===== src/rtl/serial_alu_seq_if.sv =====
// Request/response bundle for the nibble-serial ALU: operand/opcode request in,
// registered result plus flags out, each on its own valid/ready handshake.
interface serial_alu_seq_if #(
  parameter int unsigned WIDTH = 16
);
  logic             in_valid;
  logic             in_ready;
  logic [WIDTH-1:0] in_a;
  logic [WIDTH-1:0] in_b;
  logic [2:0]       in_op;
  logic             out_valid;
  logic             out_ready;
  logic [WIDTH-1:0] result;
  logic             cout;
  logic             overflow;
  logic             zero;

  modport master (
    output in_valid, in_a, in_b, in_op, out_ready,
    input  in_ready, out_valid, result, cout, overflow, zero
  );

  modport slave (
    input  in_valid, in_a, in_b, in_op, out_ready,
    output in_ready, out_valid, result, cout, overflow, zero
  );
endinterface


===== src/rtl/serial_alu_seq.sv =====
// Wide-word ALU that walks a 4-bit datapath across the operands, LSB nibble
// first, rippling carry between nibbles through a registered carry flop.
module serial_alu_seq #(
  parameter int unsigned WIDTH = 16
) (
  input  logic            clk,
  input  logic            reset,
  serial_alu_seq_if.slave bus
);
  localparam int unsigned NIBBLES = WIDTH / 4;
  localparam int unsigned CNT_W   = (NIBBLES > 1) ? $clog2(NIBBLES) : 1;

  localparam logic [2:0] OP_AND = 3'b000;
  localparam logic [2:0] OP_OR  = 3'b001;
  localparam logic [2:0] OP_ADD = 3'b010;
  localparam logic [2:0] OP_SUB = 3'b110;
  localparam logic [2:0] OP_SLT = 3'b111;

  typedef enum logic [1:0] {
    S_IDLE = 2'd0,
    S_EXEC = 2'd1,
    S_DONE = 2'd2
  } state_e;

  state_e           state_q;
  logic [WIDTH-1:0] a_q;
  logic [WIDTH-1:0] b_q;
  logic [WIDTH-1:0] shadow_q;
  logic [WIDTH-1:0] result_q;
  logic [2:0]       op_q;
  logic [CNT_W-1:0] cnt_q;
  logic             carry_q;
  logic             in_ready_q;
  logic             out_valid_q;
  logic             cout_q;
  logic             overflow_q;
  logic             zero_q;

  logic [3:0]       a_nib;
  logic [3:0]       b_eff;
  logic [3:0]       res_nib;
  logic [4:0]       sum5;
  logic             is_arith;
  logic             ovf_raw;
  logic             last_nib;
  logic             carry_d;
  logic [WIDTH-1:0] shadow_d;
  logic [WIDTH-1:0] result_d;
  logic             cout_d;
  logic             overflow_d;
  logic             zero_d;

  // One nibble step; operand registers shift right so the active nibble is always [3:0].
  always_comb begin
    a_nib    = a_q[3:0];
    b_eff    = b_q[3:0] ^ {4{op_q[2]}};
    sum5     = {1'b0, a_nib} + {1'b0, b_eff} + 5'(carry_q);
    is_arith = (op_q == OP_ADD) || (op_q == OP_SUB) || (op_q == OP_SLT);
    res_nib  = 4'h0;
    case (op_q)
      OP_AND:                 res_nib = a_nib & b_q[3:0];
      OP_OR:                  res_nib = a_nib | b_q[3:0];
      OP_ADD, OP_SUB, OP_SLT: res_nib = sum5[3:0];
      default:                res_nib = 4'h0;
    endcase
    carry_d  = is_arith ? sum5[4] : carry_q;
    shadow_d = {res_nib, shadow_q[WIDTH-1:4]};
    ovf_raw  = (a_nib[3] == b_eff[3]) && (sum5[3] != a_nib[3]);
    last_nib = (cnt_q == CNT_W'(NIBBLES - 1));
  end

  // Final result and flags, only meaningful while the last nibble is in flight.
  always_comb begin
    result_d   = shadow_d;
    cout_d     = 1'b0;
    overflow_d = 1'b0;
    case (op_q)
      OP_ADD, OP_SUB: begin
        cout_d     = sum5[4];
        overflow_d = ovf_raw;
      end
      OP_SLT: begin
        result_d = WIDTH'(sum5[3] ^ ovf_raw);
        cout_d   = sum5[4];
      end
      OP_AND, OP_OR: result_d = shadow_d;
      default:       result_d = '0;
    endcase
    zero_d = (result_d == '0);
  end

  // Control FSM; visible outputs only move on the DONE entry edge.
  always_ff @(posedge clk or posedge reset) begin
    if (reset) begin
      state_q     <= S_IDLE;
      a_q         <= '0;
      b_q         <= '0;
      op_q        <= 3'b000;
      shadow_q    <= '0;
      result_q    <= '0;
      cnt_q       <= '0;
      carry_q     <= 1'b0;
      in_ready_q  <= 1'b1;
      out_valid_q <= 1'b0;
      cout_q      <= 1'b0;
      overflow_q  <= 1'b0;
      zero_q      <= 1'b0;
    end else begin
      case (state_q)
        S_IDLE: begin
          if (bus.in_valid && in_ready_q) begin
            a_q        <= bus.in_a;
            b_q        <= bus.in_b;
            op_q       <= bus.in_op;
            carry_q    <= bus.in_op[2];
            cnt_q      <= '0;
            in_ready_q <= 1'b0;
            state_q    <= S_EXEC;
          end
        end
        S_EXEC: begin
          a_q      <= a_q >> 4;
          b_q      <= b_q >> 4;
          shadow_q <= shadow_d;
          carry_q  <= carry_d;
          cnt_q    <= cnt_q + CNT_W'(1);
          if (last_nib) begin
            result_q    <= result_d;
            cout_q      <= cout_d;
            overflow_q  <= overflow_d;
            zero_q      <= zero_d;
            out_valid_q <= 1'b1;
            state_q     <= S_DONE;
          end
        end
        S_DONE: begin
          if (bus.out_ready) begin
            out_valid_q <= 1'b0;
            in_ready_q  <= 1'b1;
            state_q     <= S_IDLE;
          end
        end
        default: begin
          out_valid_q <= 1'b0;
          in_ready_q  <= 1'b1;
          state_q     <= S_IDLE;
        end
      endcase
    end
  end

  assign bus.in_ready  = in_ready_q;
  assign bus.out_valid = out_valid_q;
  assign bus.result    = result_q;
  assign bus.cout      = cout_q;
  assign bus.overflow  = overflow_q;
  assign bus.zero      = zero_q;

endmodule


===== src/flat_wrapper.sv =====
// flat-port wrapper written by rule: the top's interface ports become plain ports
module serial_alu_seq_flat 
#(
  parameter int unsigned WIDTH = 16
)
  (clk, reset, bus_in_valid, bus_in_a, bus_in_b, bus_in_op, bus_out_ready, bus_in_ready, bus_out_valid, bus_result, bus_cout, bus_overflow, bus_zero);
  serial_alu_seq_if #(.WIDTH(WIDTH)) bus_i ();
  input  logic clk;
  input  logic reset;
  input wire logic [$bits(bus_i.in_valid)-1:0] bus_in_valid;
  input wire logic [$bits(bus_i.in_a)-1:0] bus_in_a;
  input wire logic [$bits(bus_i.in_b)-1:0] bus_in_b;
  input wire logic [$bits(bus_i.in_op)-1:0] bus_in_op;
  input wire logic [$bits(bus_i.out_ready)-1:0] bus_out_ready;
  output wire logic [$bits(bus_i.in_ready)-1:0] bus_in_ready;
  output wire logic [$bits(bus_i.out_valid)-1:0] bus_out_valid;
  output wire logic [$bits(bus_i.result)-1:0] bus_result;
  output wire logic [$bits(bus_i.cout)-1:0] bus_cout;
  output wire logic [$bits(bus_i.overflow)-1:0] bus_overflow;
  output wire logic [$bits(bus_i.zero)-1:0] bus_zero;
  assign bus_i.in_valid = bus_in_valid;
  assign bus_i.in_a = bus_in_a;
  assign bus_i.in_b = bus_in_b;
  assign bus_i.in_op = bus_in_op;
  assign bus_i.out_ready = bus_out_ready;
  assign bus_in_ready = bus_i.in_ready;
  assign bus_out_valid = bus_i.out_valid;
  assign bus_result = bus_i.result;
  assign bus_cout = bus_i.cout;
  assign bus_overflow = bus_i.overflow;
  assign bus_zero = bus_i.zero;
  serial_alu_seq #(.WIDTH(WIDTH)) u_core (.clk(clk), .reset(reset), .bus(bus_i));
endmodule

===== config.mk =====
export PLATFORM = ihp-sg13g2
export DESIGN_NAME = serial_alu_seq_flat
export DESIGN_NICKNAME = d
export VERILOG_FILES = /design/src/rtl/serial_alu_seq_if.sv /design/src/rtl/serial_alu_seq.sv /design/src/flat_wrapper.sv
export SDC_FILE = /design/constraint.sdc
export NUM_CORES = 1
export LEC_CHECK = 0
export BUFFER_PORTS_ARGS = -buffer_cell sg13g2_buf_2
export CAP_MARGIN = 30
export CORE_MARGIN = 22
export CORE_UTILIZATION = 50
export CTS_CLUSTER_SIZE = 6
export DETAILED_ROUTE_END_ITERATION = 8
export GPL_TIMING_DRIVEN = 0
export MAX_ROUTING_LAYER = Metal4
export PLACE_DENSITY_LB_ADDON = 0.08
export SYNTH_ARGS = -nofsm -noshare
export SYNTH_HDL_FRONTEND = slang
export SYNTH_SLANG_ARGS = --single-unit

===== constraint.sdc =====
create_clock -name clk -period 2.02 [get_ports clk]
set_input_delay 0 -clock clk [delete_from_list [all_inputs] [get_ports clk]]
set_output_delay 0 -clock clk [all_outputs]
set_load 0.1 [all_outputs]

===== ihp-sg13g2_excerpts/config.mk =====
# From ihp-sg13g2/config.mk (excerpt)
# The design's config.mk overrides what is set with ?=.
export DONT_USE_CELLS += \
sg13g2_lgcp_1 \
sg13g2_sighold \
sg13g2_slgcp_1 \
sg13g2_dfrbp_2
export MIN_ROUTING_LAYER    ?= Metal2
export MAX_ROUTING_LAYER    ?= Metal5

===== ihp-sg13g2_excerpts/tech.lef =====
# From ihp-sg13g2/lef/sg13g2_tech.lef (excerpt)
LAYER Metal1
  TYPE ROUTING ;
  DIRECTION HORIZONTAL ;
  PITCH 0.42 ;
  WIDTH 0.16 ;
END Metal1
LAYER Metal2
  TYPE ROUTING ;
  DIRECTION VERTICAL ;
  PITCH 0.48 ;
  WIDTH 0.20 ;
END Metal2
LAYER Metal3
  TYPE ROUTING ;
  DIRECTION HORIZONTAL ;
  PITCH 0.42 ;
  WIDTH 0.20 ;
END Metal3
LAYER Metal4
  TYPE ROUTING ;
  DIRECTION VERTICAL ;
  PITCH 0.48 ;
  WIDTH 0.20 ;
END Metal4
LAYER Metal5
  TYPE ROUTING ;
  DIRECTION HORIZONTAL ;
  PITCH 0.42 ;
  WIDTH 0.20 ;
END Metal5
# From ihp-sg13g2/lef/sg13g2_stdcell.lef (excerpt)
SITE CoreSite
  CLASS CORE ;
  SIZE 0.48 BY 3.78 ;
END CoreSite

===== ihp-sg13g2_excerpts/setRC.tcl =====
# From ihp-sg13g2/setRC.tcl (excerpt)
# kohm/um and pF/um, for estimates until the routed wires are extracted.
set_layer_rc -layer Metal2 -resistance 2.53519E-03 -capacitance 1.69121E-04
set_layer_rc -layer Metal3 -resistance 1.54329E-03 -capacitance 1.82832E-04
set_layer_rc -layer Metal4 -resistance 6.31424E-04 -capacitance 1.66454E-04
set_layer_rc -layer Metal5 -resistance 6.84051E-04 -capacitance 8.57431E-05
set_wire_rc -signal -resistance 2.07259E-03 -capacitance 1.73072E-04
set_wire_rc -clock -resistance 2.48603E-03 -capacitance 1.44812E-04

===== ihp-sg13g2_excerpts/cells.lib =====
/* Excerpt of the cell library that the flow read, with its values unchanged. Cells: for some kinds
   of gate, the type with the most total area after synthesis of the first run. Some cells of the
   worst setup path after synthesis of the first run are included. Some of that path's arcs have
   their delay table, in full. Where several tables fit an arc's edges, the slowest sets its delay;
   tables that set no delay on this path are left out. Everything else is left out. */
/* ihp-sg13g2/lib/sg13g2_stdcell_typ_1p20V_25C.lib */
library (sg13g2_stdcell_typ_1p20V_25C) {
  delay_model : table_lookup;
  capacitive_load_unit (1,pf);
  leakage_power_unit : "1pW";
  time_unit : "1ns";
  voltage_unit : "1V";
  input_threshold_pct_fall : 50;
  input_threshold_pct_rise : 50;
  nom_temperature : 25;
  nom_voltage : 1.2;
  output_threshold_pct_fall : 50;
  output_threshold_pct_rise : 50;
  slew_lower_threshold_pct_fall : 20;
  slew_lower_threshold_pct_rise : 20;
  slew_upper_threshold_pct_fall : 80;
  slew_upper_threshold_pct_rise : 80;
  operating_conditions (sg13g2_stdcell_typ_1p20V_25C) {
    process : 1;
    temperature : 25;
    voltage : 1.2;
  }
  lu_table_template (TIMING_DELAY_7x7ds1) {
    variable_1 : input_net_transition;
    variable_2 : total_output_net_capacitance;
  }
  cell (sg13g2_a21oi_1) {
    area : 9.072;
    cell_leakage_power : 114.477;
    pin (Y) {
      direction : "output";
      function : "!((A1*A2)+B1)";
    }
    pin (A1) {
      direction : "input";
      capacitance : 0.00301392;
    }
    pin (A2) {
      direction : "input";
      capacitance : 0.00304949;
    }
    pin (B1) {
      direction : "input";
      capacitance : 0.00287829;
    }
  }
  cell (sg13g2_and2_1) {
    area : 9.072;
    cell_leakage_power : 137.61;
    pin (X) {
      direction : "output";
      function : "(A*B)";
    }
    pin (A) {
      direction : "input";
      capacitance : 0.00254256;
    }
    pin (B) {
      direction : "input";
      capacitance : 0.00253612;
    }
  }
  cell (sg13g2_dfrbpq_1) {
    area : 48.9888;
    cell_leakage_power : 510.516;
    pin (Q) {
      direction : "output";
      function : "IQ";
      timing () {
        related_pin : "CLK";
        timing_sense : non_unate;
        timing_type : rising_edge;
        cell_rise (TIMING_DELAY_7x7ds1) {
          index_1 ("0.0186, 0.0966, 0.174, 0.3294, 0.6408, 1.263, 2.5074");
          index_2 ("0.001, 0.0234, 0.039, 0.0648, 0.108, 0.18, 0.3");
          values ( \
            "0.156312, 0.221556, 0.264872, 0.336742, 0.456284, 0.655461, 0.98727", \
            "0.193883, 0.259702, 0.303134, 0.374646, 0.494267, 0.693571, 1.02603", \
            "0.219552, 0.28525, 0.328671, 0.400172, 0.519756, 0.718981, 1.05283", \
            "0.258003, 0.323679, 0.367198, 0.438686, 0.558207, 0.75734, 1.0894", \
            "0.313349, 0.378983, 0.422406, 0.494019, 0.613563, 0.812697, 1.14462", \
            "0.389671, 0.455303, 0.498808, 0.570266, 0.689911, 0.889149, 1.22102", \
            "0.492522, 0.55849, 0.601935, 0.673454, 0.793027, 0.992345, 1.32417" \
          );
        }
      }
    }
    pin (CLK) {
      direction : "input";
      capacitance : 0.00276968;
    }
    pin (D) {
      direction : "input";
      capacitance : 0.00141962;
    }
    pin (RESET_B) {
      direction : "input";
      capacitance : 0.00508666;
    }
    ff (IQ,IQN) {
      clear : "RESET_B'";
      clocked_on : "CLK";
      next_state : "D";
    }
  }
  cell (sg13g2_mux2_2) {
    area : 19.9584;
    pin (X) {
      direction : "output";
      function : "(!S*A0)+(S*A1)";
      timing () {
        related_pin : "S";
        timing_sense : negative_unate;
        timing_type : combinational;
        when : "(A0 * !A1)";
        cell_fall (TIMING_DELAY_7x7ds1) {
          index_1 ("0.0186, 0.0966, 0.174, 0.3294, 0.6408, 1.263, 2.5074");
          index_2 ("0.001, 0.0468, 0.078, 0.1296, 0.216, 0.36, 0.6");
          values ( \
            "0.15996, 0.238554, 0.27659, 0.335951, 0.43254, 0.592519, 0.858846", \
            "0.193317, 0.272163, 0.310003, 0.369416, 0.466192, 0.626262, 0.892759", \
            "0.214624, 0.293276, 0.331283, 0.390525, 0.48729, 0.647503, 0.913652", \
            "0.245266, 0.323874, 0.36169, 0.42102, 0.517797, 0.677954, 0.944068", \
            "0.28999, 0.36845, 0.406695, 0.465923, 0.56268, 0.722743, 0.98889", \
            "0.352524, 0.431608, 0.469421, 0.528779, 0.62552, 0.785975, 1.05203", \
            "0.437078, 0.517357, 0.555379, 0.61486, 0.71183, 0.872073, 1.13843" \
          );
        }
      }
    }
    pin (A0) {
      direction : "input";
      capacitance : 0.00277208;
    }
    pin (A1) {
      direction : "input";
      capacitance : 0.00287527;
    }
    pin (S) {
      direction : "input";
      capacitance : 0.00504218;
    }
  }
  cell (sg13g2_nand2_1) {
    area : 7.2576;
    cell_leakage_power : 81.2456;
    pin (Y) {
      direction : "output";
      function : "!(A*B)";
    }
    pin (A) {
      direction : "input";
      capacitance : 0.00288593;
    }
    pin (B) {
      direction : "input";
      capacitance : 0.00297812;
    }
  }
  cell (sg13g2_o21ai_1) {
    area : 9.072;
    cell_leakage_power : 126.64;
    pin (Y) {
      direction : "output";
      function : "!((A1+A2)*B1)";
    }
    pin (A1) {
      direction : "input";
      capacitance : 0.00337155;
    }
    pin (A2) {
      direction : "input";
      capacitance : 0.0033406;
    }
    pin (B1) {
      direction : "input";
      capacitance : 0.00320963;
    }
  }
}

---- Use of the excerpt's cells after synthesis of the first run ----
cells by type
  cell              count  total area (µm²)
  dfrbpq_1          73     3576.2
  o21ai_1           67     607.8
  nand2_1           49     355.6
  a21oi_1           38     344.7
  and2_1            29     263.1
  mux2_2            2      39.9
  other types (25)  177    1835.7
  all cells         435    7023.1

---- Slew, load and delay along the worst setup path after synthesis of the first run ----
OpenSTA, ideal clock, no wires.
launch
  path type ............................... register to register
  clock arrival at the launching flip-flop .. 0.0000 ns
arcs
  cell      arc       edges         input transition (ns)  load capacitance (pF)  arc delay (ns)  output arrival (ns)
  dfrbpq_1  CLK to Q  rise to rise  0.0000                 0.0173                 0.1948          0.1948
  buf_16    A to X    rise to rise  0.0798                 0.0349                 0.0923          0.2872
  or2_1     A to X    rise to rise  0.0254                 0.0062                 0.0749          0.3620
  a22oi_1   A1 to Y   rise to fall  0.0368                 0.0054                 0.0710          0.4331
  or2_1     B to X    fall to fall  0.0601                 0.0030                 0.1087          0.5418
  a221oi_1  B2 to Y   fall to rise  0.0286                 0.0039                 0.1366          0.6784
  buf_4     A to X    rise to rise  0.1181                 0.0283                 0.1436          0.8220
  mux2_2    S to X    rise to fall  0.0487                 0.0057                 0.1810          1.0030
  nor4_2    B to Y    fall to rise  0.0409                 0.0064                 0.1462          1.1491
  a21oi_1   B1 to Y   rise to fall  0.1185                 0.0059                 0.0654          1.2145
  a21o_1    A1 to X   fall to fall  0.0622                 0.0014                 0.1100          1.3245
at the end point
  arrival time ............................ 1.3245 ns
  data required time ...................... 1.9011 ns
  setup slack ............................. 0.5766 ns

==> results of run 1 <==
## cell type report
type / count / area share
inverters: 33 / 0.0204
flip-flops and latches: 73 / 0.402
plain buffers: 30 / 0.0414
clock inverters: 7 / 0.00429
multi-input cells: 299 / 0.326
clock buffers: 17 / 0.0441
repair buffers: 137 / 0.162
## state kept, by name, summed over array words and instances, names as in the netlist
name	flops
u_core.a_q	16
u_core.b_q	16
u_core.bus.result	16
u_core.shadow_q	12
u_core.op_q	3
u_core.cnt_q	2
u_core.state_q	2
u_core.bus.cout	1
u_core.bus.in_ready	1
u_core.bus.out_valid	1
u_core.bus.overflow	1
u_core.bus.zero	1
u_core.carry_q	1
## Yosys cell counts, types with 2 or more instances
| cell | number | area, µm² |
|---|---|---|
| buf_2 | 2 | 18.1 |
| and3_1 | 2 | 25.4 |
| xor2_1 | 6 | 87.1 |
| a21oi_1 | 38 | 345 |
| nand3_1 | 16 | 145 |
| mux2_1 | 10 | 181 |
| buf_8 | 3 | 70.8 |
| nor3_1 | 6 | 54.4 |
| a22oi_1 | 13 | 141 |
| or2_1 | 7 | 63.5 |
| buf_4 | 3 | 43.5 |
| nand2b_1 | 4 | 36.3 |
| a221oi_1 | 2 | 29.0 |
| and2_1 | 29 | 263 |
| a21o_1 | 11 | 140 |
| nor2b_1 | 3 | 27.2 |
| xnor2_1 | 7 | 102 |
| nor4_2 | 2 | 43.5 |
| nand2_1 | 49 | 356 |
| nor4_1 | 4 | 43.5 |
| buf_16 | 2 | 90.7 |
| dfrbpq_1 | 73 | 3580 |
| inv_1 | 32 | 174 |
| mux2_2 | 2 | 39.9 |
| o21ai_1 | 67 | 608 |
| buf_1 | 20 | 145 |
| nor2_1 | 18 | 131 |
## metrics by stage
| stage | power [mW] | area (µm²) | hold WS (ns) | setup TNS, ns | worst slack (ns) |
|---|---|---|---|---|---|
| after floorplan | 5.09 | 7020 | 0.0956 | 0 | 0.541 |
| after global placement | 5.64 | 7560 | 0.164 | -0.118 | -0.00956 |
| after detailed placement | 5.82 | 7860 | 0.167 | 0 | 0.147 |
| after CTS | 6.88 | 8890 | 0.0657 | 0 | 0.139 |
| after global routing | 7.23 | 8890 | 0.0724 | 0 | 0.0328 |
| final | 6.86 | 8890 | 0.0649 | 0 | 0.147 |
## worst reg2reg max path: stages, from the launching register on
cell and delay [ns]:
dfrbpq_1 0.21, buf_16 0.09, buf_1 0.18, or2_1 0.15
a22oi_1 0.10, or2_1 0.13, a221oi_1 0.16, buf_4 0.16
mux2_2 0.19, nor4_2 0.18, a21oi_1 0.09, a21o_1 0.12
## worst max-delay path by stage
| stage | to | from | slack [ns] |
|---|---|---|---|
| after floorplan | u_core.a_q[0] | reset | 0.54 |
| after global placement | u_core.b_q[5] | reset | -0.01 |
| final | u_core.bus.zero | u_core.b_q[1] | 0.15 |
| after detailed placement | u_core.bus.zero | u_core.b_q[1] | 0.15 |
| after CTS | u_core.bus.zero | u_core.b_q[1] | 0.14 |
| after global routing | u_core.bus.zero | u_core.b_q[1] | 0.03 |
## layer usage
| metal | vias up | routed length, µm | GRT usage |
|---|---|---|---|
| Metal1 | 1850 | - | - |
| Metal2 | 1649 | 8160 | 0.207 |
| Metal3 | 56 | 6760 | 0.131 |
| Metal4 | 0 | 381 | 0.00243 |
| Metal5 | - | 0 | - |
## power groups by stage
stage                     sequential (mW)  clock, mW  combinational, mW
final                                2.99      0.999               2.87
after global routing                 3.04       1.07               3.12
after CTS                            2.99       1.02               2.87
after detailed placement             3.02          0               2.81
after global placement               3.00          0               2.63
after floorplan                      3.43          0               1.67
## cells by family (layout without fill, tap and decap cells)
| logic type | count (synthesis) | after routing | synth area share |
|---|---|---|---|
| DFF | 73 | 73 | 0.509 |
| and+or+nand+nor | 143 | 143 | 0.174 |
| muxes | 12 | 12 | 0.0315 |
| buffers and inverters | 63 | 224 | 0.0783 |
| AOI/OAI and AO/OA | 131 | 131 | 0.180 |
| xor gates and xnor gates | 13 | 13 | 0.0269 |
## what timing repair did
action / in CTS / in global routing
hold buffers: 37 / 0
endpoints found under the hold margin: 39 / 0
setup endpoints to repair: 0 / 0
==> impl_metrics.env, run 1 <==
export IMPL_final_cell_mix="73 x dfrbpq_1, 67 x o21ai_1, 61 x buf_1, 61 x buf_2, 49 x nand2_1"
export IMPL_drt_total_wl_um=15300
export IMPL_grt_max_degree=17
export IMPL_drcViolationCount=0
export IMPL_globalplace_congestion=0.621
export IMPL_crit_cells=11
export IMPL_vias=3555
export IMPL_diodes=0
export IMPL_required_ns=2.24
export IMPL_rows=31
export IMPL_rsz0062_at_grt="no"
export IMPL_hpwl_um=11700
export IMPL_sw_frac_of_total=0.349
export IMPL_numClockSinks=73
export IMPL_setup_viol=0
export IMPL_finalCritPeriodShare=0.927
export IMPL_drv_fanout=1
export IMPL_cts_resized=0
export IMPL_internal_power_mw=4.47
export IMPL_grt_overflow=0
export IMPL_drive_gt1_frac=0.154
export IMPL_die_height_um=163
export IMPL_taps=0
export IMPL_slowest_delay_ns=0.21
export IMPL_clkPwrFrac=0.146
export IMPL_p_leak_nw=370
export IMPL_path_class="flip-flop to flip-flop"
export IMPL_crit_reg2reg_launch="u_core.b_q[1]"
export IMPL_cp_common_cell="or2_1"
export IMPL_die_w_um=163
export IMPL_switchingPower_mw=2.39
export IMPL_grt_pass1_vias=3763
export IMPL_antenna_found_initial=0
export IMPL_root_buffer="buf_4"
export IMPL_drtAntennaViolNets=0
export IMPL_ys_seq_area_frac=0.509
export IMPL_grt_usage=0.115
export IMPL_cts_tree="done"
export IMPL_syn_num_nets=474
export IMPL_power_frac_seq=0.436
export IMPL_numCtsBuffers=17
export IMPL_cts_clk_slew_worst_paths_ns=0.04
export IMPL_ir_drop_v=0.0173
export IMPL_drtPass1Iterations=4
export IMPL_synth_cells=435
export IMPL_synthFlopType="dfrbpq_1"
export IMPL_maxCapViolCount=0
export IMPL_wl_per_cell_um=25.7
export IMPL_cp_top_family="compound AO/OA/AOI/OAI gates"
export IMPL_cts_buffer_depth=2
export IMPL_drv_slew=0
export IMPL_reg2regPathDepth=11
export IMPL_fmax_mhz=534
export IMPL_start_kind="flip-flop"
export IMPL_ys_ff_latch=73
export IMPL_slew_headroom=0.651
export IMPL_dpl_cell_count=535
export IMPL_port_buffers=59
export IMPL_violations="fanout limit"
export IMPL_drtIter0Drc=159
export IMPL_hold_class="input pin to asynchronous set/reset pin"
export IMPL_path_max_fanout=8
export IMPL_core_area_um2=13800
export IMPL_fin_cells=596
export IMPL_ys_types=31
export IMPL_avgSynthCellArea_um2=16.1
export IMPL_start_util=0.508
export IMPL_end_kind="flip-flop"
export IMPL_status="finished with violations"
export IMPL_nFillCells=703
export IMPL_nNetsFinal=630
export IMPL_detail_route_vias_per_cell=5.96
export IMPL_io_pins=60
export IMPL_p_per_area_nw_per_um2=772
export IMPL_final_seq_area_um2=3580
export IMPL_fin_util=0.643
export IMPL_cp_slowest_cell="dfrbpq_1"
export IMPL_hold_viol=0
export IMPL_synthesis_area_um2=7020
export IMPL_syn_to_final_growth_pct=26.6
export IMPL_final_common_cell="dfrbpq_1"
export IMPL_r2r_end="u_core.bus.zero"
export IMPL_grt_pass1_wl_um=24500
export IMPL_r2r_setup_slack_ns=0.15
export IMPL_yosys_warnings=1
export IMPL_htreeDepth=4
export IMPL_cts_setup_buffers=0
export IMPL_fin_crit_ns=1.87
export IMPL_worstSkewPairLatency_ns=0.33
export IMPL_multi_input_area_um2=2900
export IMPL_arrival_ns=2.10
export IMPL_pwr_share_comb=0.418
export IMPL_cp_cell_sequence="buf_16 > buf_1 > or2_1 > a22oi_1 > or2_1 > a221oi_1 > buf_4 > mux2_2 > nor4_2 > a21oi_1 > a21o_1"
export IMPL_fin_skew_ns=0.00393
export IMPL_critPathBufInv=3
export IMPL_die_area_um2=26400
export IMPL_worst_pin_slew_ns=0.874
(Power assumes the default switching activity.)
==> inputs of run 2 (changes only) <==
- CORE_MARGIN: 22 -> 35
==> run 2 against run 1 <==
The flow still finishes with violations (fanout limit). Sequential cell count did not move. Clock power barely moved. Power rose by 0.40%. Maximum frequency fell by 1.7%. Die area rose by 35%. Combinational power barely moved. Clock skew barely moved. Sequential power barely moved. Final area did not move. Core utilization rose by 2.1 points.
==> impl_metrics.env, run 2 (same netlist as run 1, synthesis figures left out) <==
export IMPL_vias=3521
export IMPL_route_metal4_wl_um=356
export IMPL_wl_per_cell_um=27.1
export IMPL_slew_headroom=0.671
export IMPL_wl_metal3_um=7130
export IMPL_cts_setup_buffers=0
export IMPL_cts_tree="done"
export IMPL_status="finished with violations"
export IMPL_cp_top_family="compound AO/OA/AOI/OAI gates"
export IMPL_r2r_setup_slack_ns=0.11
export IMPL_required_ns=2.24
export IMPL_port_buffers=59
export IMPL_fin_skew_ns=0.00407
export IMPL_die_height_um=189
export IMPL_finalPower_mw=6.89
export IMPL_die_area_um2=35500
export IMPL_dpl_cell_count=535
export IMPL_p_leak_nw=343
export IMPL_die_w_um=189
export IMPL_cp_cell_sequence="buf_16 > buf_1 > or2_1 > a22oi_1 > or2_1 > a221oi_1 > buf_4 > mux2_2 > nor4_2 > a21oi_1 > a21o_1"
export IMPL_numClockSinks=73
export IMPL_syn_to_final_growth_pct=26.6
export IMPL_grt_usage=0.0845
export IMPL_fin_tns_setup_ns=0
export IMPL_start_util=0.525
export IMPL_start_kind="flip-flop"
export IMPL_path_max_fanout=8
export IMPL_numCtsBuffers=17
export IMPL_worst_pin_slew_ns=0.825
export IMPL_cts_buffer_depth=2
export IMPL_final_cell_mix="73 x dfrbpq_1, 67 x o21ai_1, 61 x buf_1, 61 x buf_2, 49 x nand2_1"
export IMPL_hpwl_um=12400
export IMPL_critPathBufInv=3
export IMPL_fin_crit_ns=1.91
export IMPL_worstSkewPairLatency_ns=0.33
export IMPL_p_per_area_nw_per_um2=775
export IMPL_cts_clk_slew_worst_paths_ns=0.03
export IMPL_taps=0
export IMPL_reg2regPathDepth=11
export IMPL_crit_reg2reg_launch="u_core.b_q[1]"
export IMPL_drcViolationCount=0
export IMPL_drtAntennaViolNets=0
export IMPL_diodes=0
export IMPL_htreeDepth=4
export IMPL_fin_cells=596
export IMPL_detail_route_vias_per_cell=5.91
export IMPL_core_area_um2=13400
export IMPL_grt_pass1_wl_um=25000
export IMPL_drv_slew=0
export IMPL_violations="fanout limit"
export IMPL_r2r_end="u_core.bus.zero"
export IMPL_path_class="flip-flop to flip-flop"
export IMPL_hold_viol=0
export IMPL_wl_metal2_um=8700
export IMPL_globalplace_congestion=0.614
export IMPL_antenna_found_initial=0
export IMPL_hold_class="input pin to asynchronous set/reset pin"
export IMPL_cp_common_cell="or2_1"
export IMPL_rows=30
export IMPL_maxCapViolCount=0
export IMPL_cts_resized=0
export IMPL_ctsHoldBuffers=37
export IMPL_drtIter0Drc=167
export IMPL_end_kind="flip-flop"
export IMPL_slowest_delay_ns=0.21
export IMPL_rsz0062_at_grt="no"
export IMPL_grt_max_degree=17
export IMPL_grt_pass1_vias=3617
export IMPL_final_common_cell="dfrbpq_1"
export IMPL_setup_viol=0
export IMPL_drtPass1Iterations=4
export IMPL_root_buffer="buf_4"
export IMPL_finalCritPeriodShare=0.943
export IMPL_nFillCells=672
export IMPL_drive_gt1_frac=0.154
export IMPL_drv_fanout=1
export IMPL_io_pins=60
export IMPL_arrival_ns=2.13
export IMPL_cp_slowest_cell="dfrbpq_1"
export IMPL_nNetsFinal=630
export IMPL_drt_total_wl_um=16200
export IMPL_hold_slack_ns=0.0892
export IMPL_ir_drop_v=0.0156
export IMPL_grt_overflow=0
export IMPL_fmax_mhz=525
-- run 2: how the worst max path moves through the flow --
stage	startpoint	endpoint	slack, ns	cells past startpoint
after floorplan	reset	u_core.a_q[0]	0.54	1
after global placement	reset	u_core.b_q[1]	-0.03	2
after detailed placement	u_core.b_q[1]	u_core.bus.zero	0.14	11
after CTS	u_core.b_q[1]	u_core.bus.zero	0.13	11
after global routing	u_core.b_q[1]	u_core.bus.result[15]	0.02	11
final	u_core.b_q[1]	u_core.bus.zero	0.11	11
-- run 2: worst register-to-register path: stages (launching register included) --
cell and delay, ns:
dfrbpq_1 0.21, buf_16 0.09, buf_1 0.18, or2_1 0.15, a22oi_1 0.11, or2_1 0.12
a221oi_1 0.16, buf_4 0.16, mux2_2 0.19, nor4_2 0.19, a21oi_1 0.09, a21o_1 0.13
-- run 2: metrics by stage --
step,setup slack [ns],util,instance area (µm²)
6_report,0.115,0.664,8890
5_1_grt,0.0159,0.664,8890
4_1_cts,0.130,0.664,8890
3_5_place_dp,0.144,0.587,7860
3_3_place_gp,-0.0294,0.564,7560
2_1_floorplan,0.541,-,7020
-- run 2: metal layers --
layer,share of wire,track usage,up-vias
Metal3,0.44,0.0948,74
Metal4,0.022,0.000242,0
Metal5,0,-,-
Metal1,-,-,1847
Metal2,0.54,0.156,1600
-- run 2: layout make-up --
type | count | area, µm² | share of cell area
Clock inverter | 7 | 38.1 | 0.00429
Sequential cell | 73 | 3580 | 0.402
Clock buffer | 17 | 392 | 0.0441
Buffer | 30 | 368 | 0.0414
Multi-Input combinational cell | 299 | 2900 | 0.326
Timing Repair Buffer | 137 | 1440 | 0.162
Inverter | 33 | 181 | 0.0204
-- run 2: power breakdown --
part	total [mW]	internal, mW	switching, mW
clock	1.01	0.607	0.399
combinational	2.89	1.10	1.79
sequential	2.99	2.76	0.227
total	6.89	4.47	2.42
==> inputs of run 3 (changes only) <==
- ABC_AREA: default -> 1
==> run 3 against run 2 <==
Die area decreased by 4.4%. Sequential cell count did not move. Register-to-register slack better by 0.21 ns. The run still ends with fanout limit unresolved. Final area decreased by 6.3%. Sequential power grew 3%. Via count decreased by 7.0%. Critical path type unchanged. Highest routed layer unchanged. Setup slack improved by 0.21 ns. Critical endpoint unchanged.
==> impl_metrics.env, run 3 <==
export IMPL_nFillCells=626
export IMPL_yosysTopAreaCell="dfrbpq_1"
export IMPL_hold_class="input pin to asynchronous set/reset pin"
export IMPL_antenna_found_initial=0
export IMPL_rows=29
export IMPL_slew_headroom=0.867
export IMPL_finalCritPeriodShare=0.841
export IMPL_die_height_um=184
export IMPL_start_util=0.522
export IMPL_maxCapViolCount=0
export IMPL_nNetsFinal=600
export IMPL_grt_pass1_wl_um=22500
export IMPL_fin_skew_ns=0.00722
export IMPL_port_buffers=59
export IMPL_crit_reg2reg_launch="u_core.op_q[0]"
export IMPL_die_area_um2=34000
export IMPL_path_max_fanout=8
export IMPL_r2r_end="u_core.bus.zero"
export IMPL_synthesis_area_um2=6540
export IMPL_finalPower_mw=7.26
export IMPL_diodes=0
export IMPL_globalplace_congestion=0.641
export IMPL_cts_resized=0
export IMPL_drt_total_wl_um=14600
export IMPL_cts_buffer_depth=2
export IMPL_final_common_cell="dfrbpq_1"
export IMPL_io_pins=60
export IMPL_fin_crit_ns=1.70
export IMPL_cts_clk_slew_worst_paths_ns=0.04
export IMPL_worst_pin_slew_ns=0.334
export IMPL_root_buffer="buf_4"
export IMPL_wl_per_cell_um=25.7
export IMPL_violations="fanout limit"
export IMPL_ir_drop_v=0.0128
export IMPL_detail_route_vias_per_cell=5.79
export IMPL_required_ns=2.24
export IMPL_numClockSinks=73
export IMPL_path_class="flip-flop to flip-flop"
export IMPL_ys_types=26
export IMPL_hpwl_um=11200
export IMPL_place_area_um2=7300
export IMPL_ys_ff_latch=73
export IMPL_cts_setup_buffers=0
export IMPL_core_area_um2=12500
export IMPL_grt_usage=0.0808
export IMPL_drtIter0Drc=160
export IMPL_syn_num_nets=454
export IMPL_r2r_setup_slack_ns=0.32
export IMPL_drcViolationCount=0
export IMPL_ctsHoldBuffers=36
export IMPL_netlist_area_leader_share=0.547
export IMPL_ys_seq_area_frac=0.547
export IMPL_drtAntennaViolNets=0
export IMPL_yosysMostFrequentCell="dfrbpq_1"
export IMPL_die_w_um=184
export IMPL_final_cell_mix="73 x dfrbpq_1, 60 x buf_2, 59 x inv_1"
export IMPL_grt_max_degree=17
export IMPL_grt_pass1_vias=3347
export IMPL_drv_fanout=1
export IMPL_p_per_area_nw_per_um2=871
export IMPL_cts_tree="done"
export IMPL_numCtsBuffers=17
export IMPL_setup_viol=0
export IMPL_reg2regPathDepth=12
export IMPL_end_kind="flip-flop"
export IMPL_vias=3275
export IMPL_hold_slack_ns=0.0899
export IMPL_grt_overflow=0
export IMPL_start_kind="flip-flop"
export IMPL_final_cell_area_um2=8330
export IMPL_yosys_warnings=1
export IMPL_synth_area_leaders="dfrbpq_1 55%, o21ai_1 7.9%, a21oi_1 5.8%"
export IMPL_htreeDepth=4
export IMPL_arrival_ns=1.92
export IMPL_netlist_top_cells_count="73 x dfrbpq_1, 57 x o21ai_1, 52 x inv_1, 52 x nand2_1, 51 x nor2_1"
export IMPL_worstSkewPairLatency_ns=0.33
export IMPL_synthFlopType="dfrbpq_1"
export IMPL_fmax_mhz=589
export IMPL_drtPass1Iterations=4
export IMPL_hold_viol=0
export IMPL_status="finished with violations"
export IMPL_fin_util=0.665
export IMPL_drv_slew=0
export IMPL_taps=0
export IMPL_syn_to_final_growth_pct=27.5
export IMPL_synth_cells=415
export IMPL_drive_gt1_frac=0.166
export IMPL_p_leak_nw=319
export IMPL_rsz0062_at_grt="no"
export IMPL_avgSynthCellArea_um2=15.7
## run 3: cell types whose count changed after synthesis, moves of 5 or more
| cell | change |
|---|---|
| a22oi_1 | -11 |
| a21o_1 | -8 |
| or2_1 | -7 |
| nand2_2 | +5 |
| nand3_1 | -6 |
| nand2b_1 | +10 |
| o21ai_1 | -10 |
| inv_1 | +20 |
| nor2_1 | +33 |
| and2_1 | -29 |
## run 3: cell families after synthesis
kind of cell           share of synthesized area
multiplexers                              0.0278
AND/OR/NAND/NOR                            0.181
AO/OA/AOI/OAI                              0.153
XOR/XNOR                                  0.0155
flip-flops                                 0.547
buffers and inverters                     0.0752
## run 3: worst max-delay path by stage
stage	from	endpoint	slack (ns)	cells past startpoint
6_report	u_core.op_q[0]	u_core.bus.zero	0.32	12
5_1_grt	u_core.op_q[0]	u_core.bus.zero	0.15	12
4_1_cts	u_core.op_q[0]	u_core.bus.zero	0.32	12
3_5_place_dp	u_core.op_q[0]	u_core.bus.zero	0.36	12
3_3_place_gp	reset	u_core.b_q[7]	-0.02	2
2_1_floorplan	reset	u_core.a_q[0]	0.54	1
## run 3: layout make-up
class / instances / area [µm²] / area share
Sequential cell: 73 / 3580 / 0.429
Multi-Input combinational cell: 269 / 2470 / 0.296
Timing Repair Buffer: 127 / 1360 / 0.164
Clock buffer: 17 / 392 / 0.0470
Inverter: 53 / 290 / 0.0349
Buffer: 20 / 201 / 0.0242
Clock inverter: 7 / 38.1 / 0.00457
## run 3: report_power, final
part           total, mW  internal [mW]  switching (mW)
sequential          3.09           2.88           0.207
combinational       3.17           1.03            2.14
clock              0.993          0.606           0.387
total               7.26           4.52            2.73
## run 3: layer usage
metal	global-route usage	wire length [µm]
Metal2	0.152	7950
Metal3	0.0884	6270
Metal4	0.000259	333
Metal5	-	0
## run 3: through the flow
step	std cells	setup TNS, ns	setup WS (ns)
detailed placement	505	0	0.364
floorplan	415	0	0.541
global route	566	0	0.154
CTS	565	0	0.324
finish	566	0	0.321
global placement	474	-0.243	-0.0163
## run 3: critical path: stages (launching register included)
cell and delay [ns]:
dfrbpq_1 0.28, inv_2 0.11, a21oi_2 0.17, buf_8 0.12
buf_1 0.16, nor2_1 0.11, nor4_2 0.11, nand2_1 0.13
nor3_2 0.09, nand3_1 0.10, nor2_1 0.07, nand3_1 0.09
nand2_1 0.04
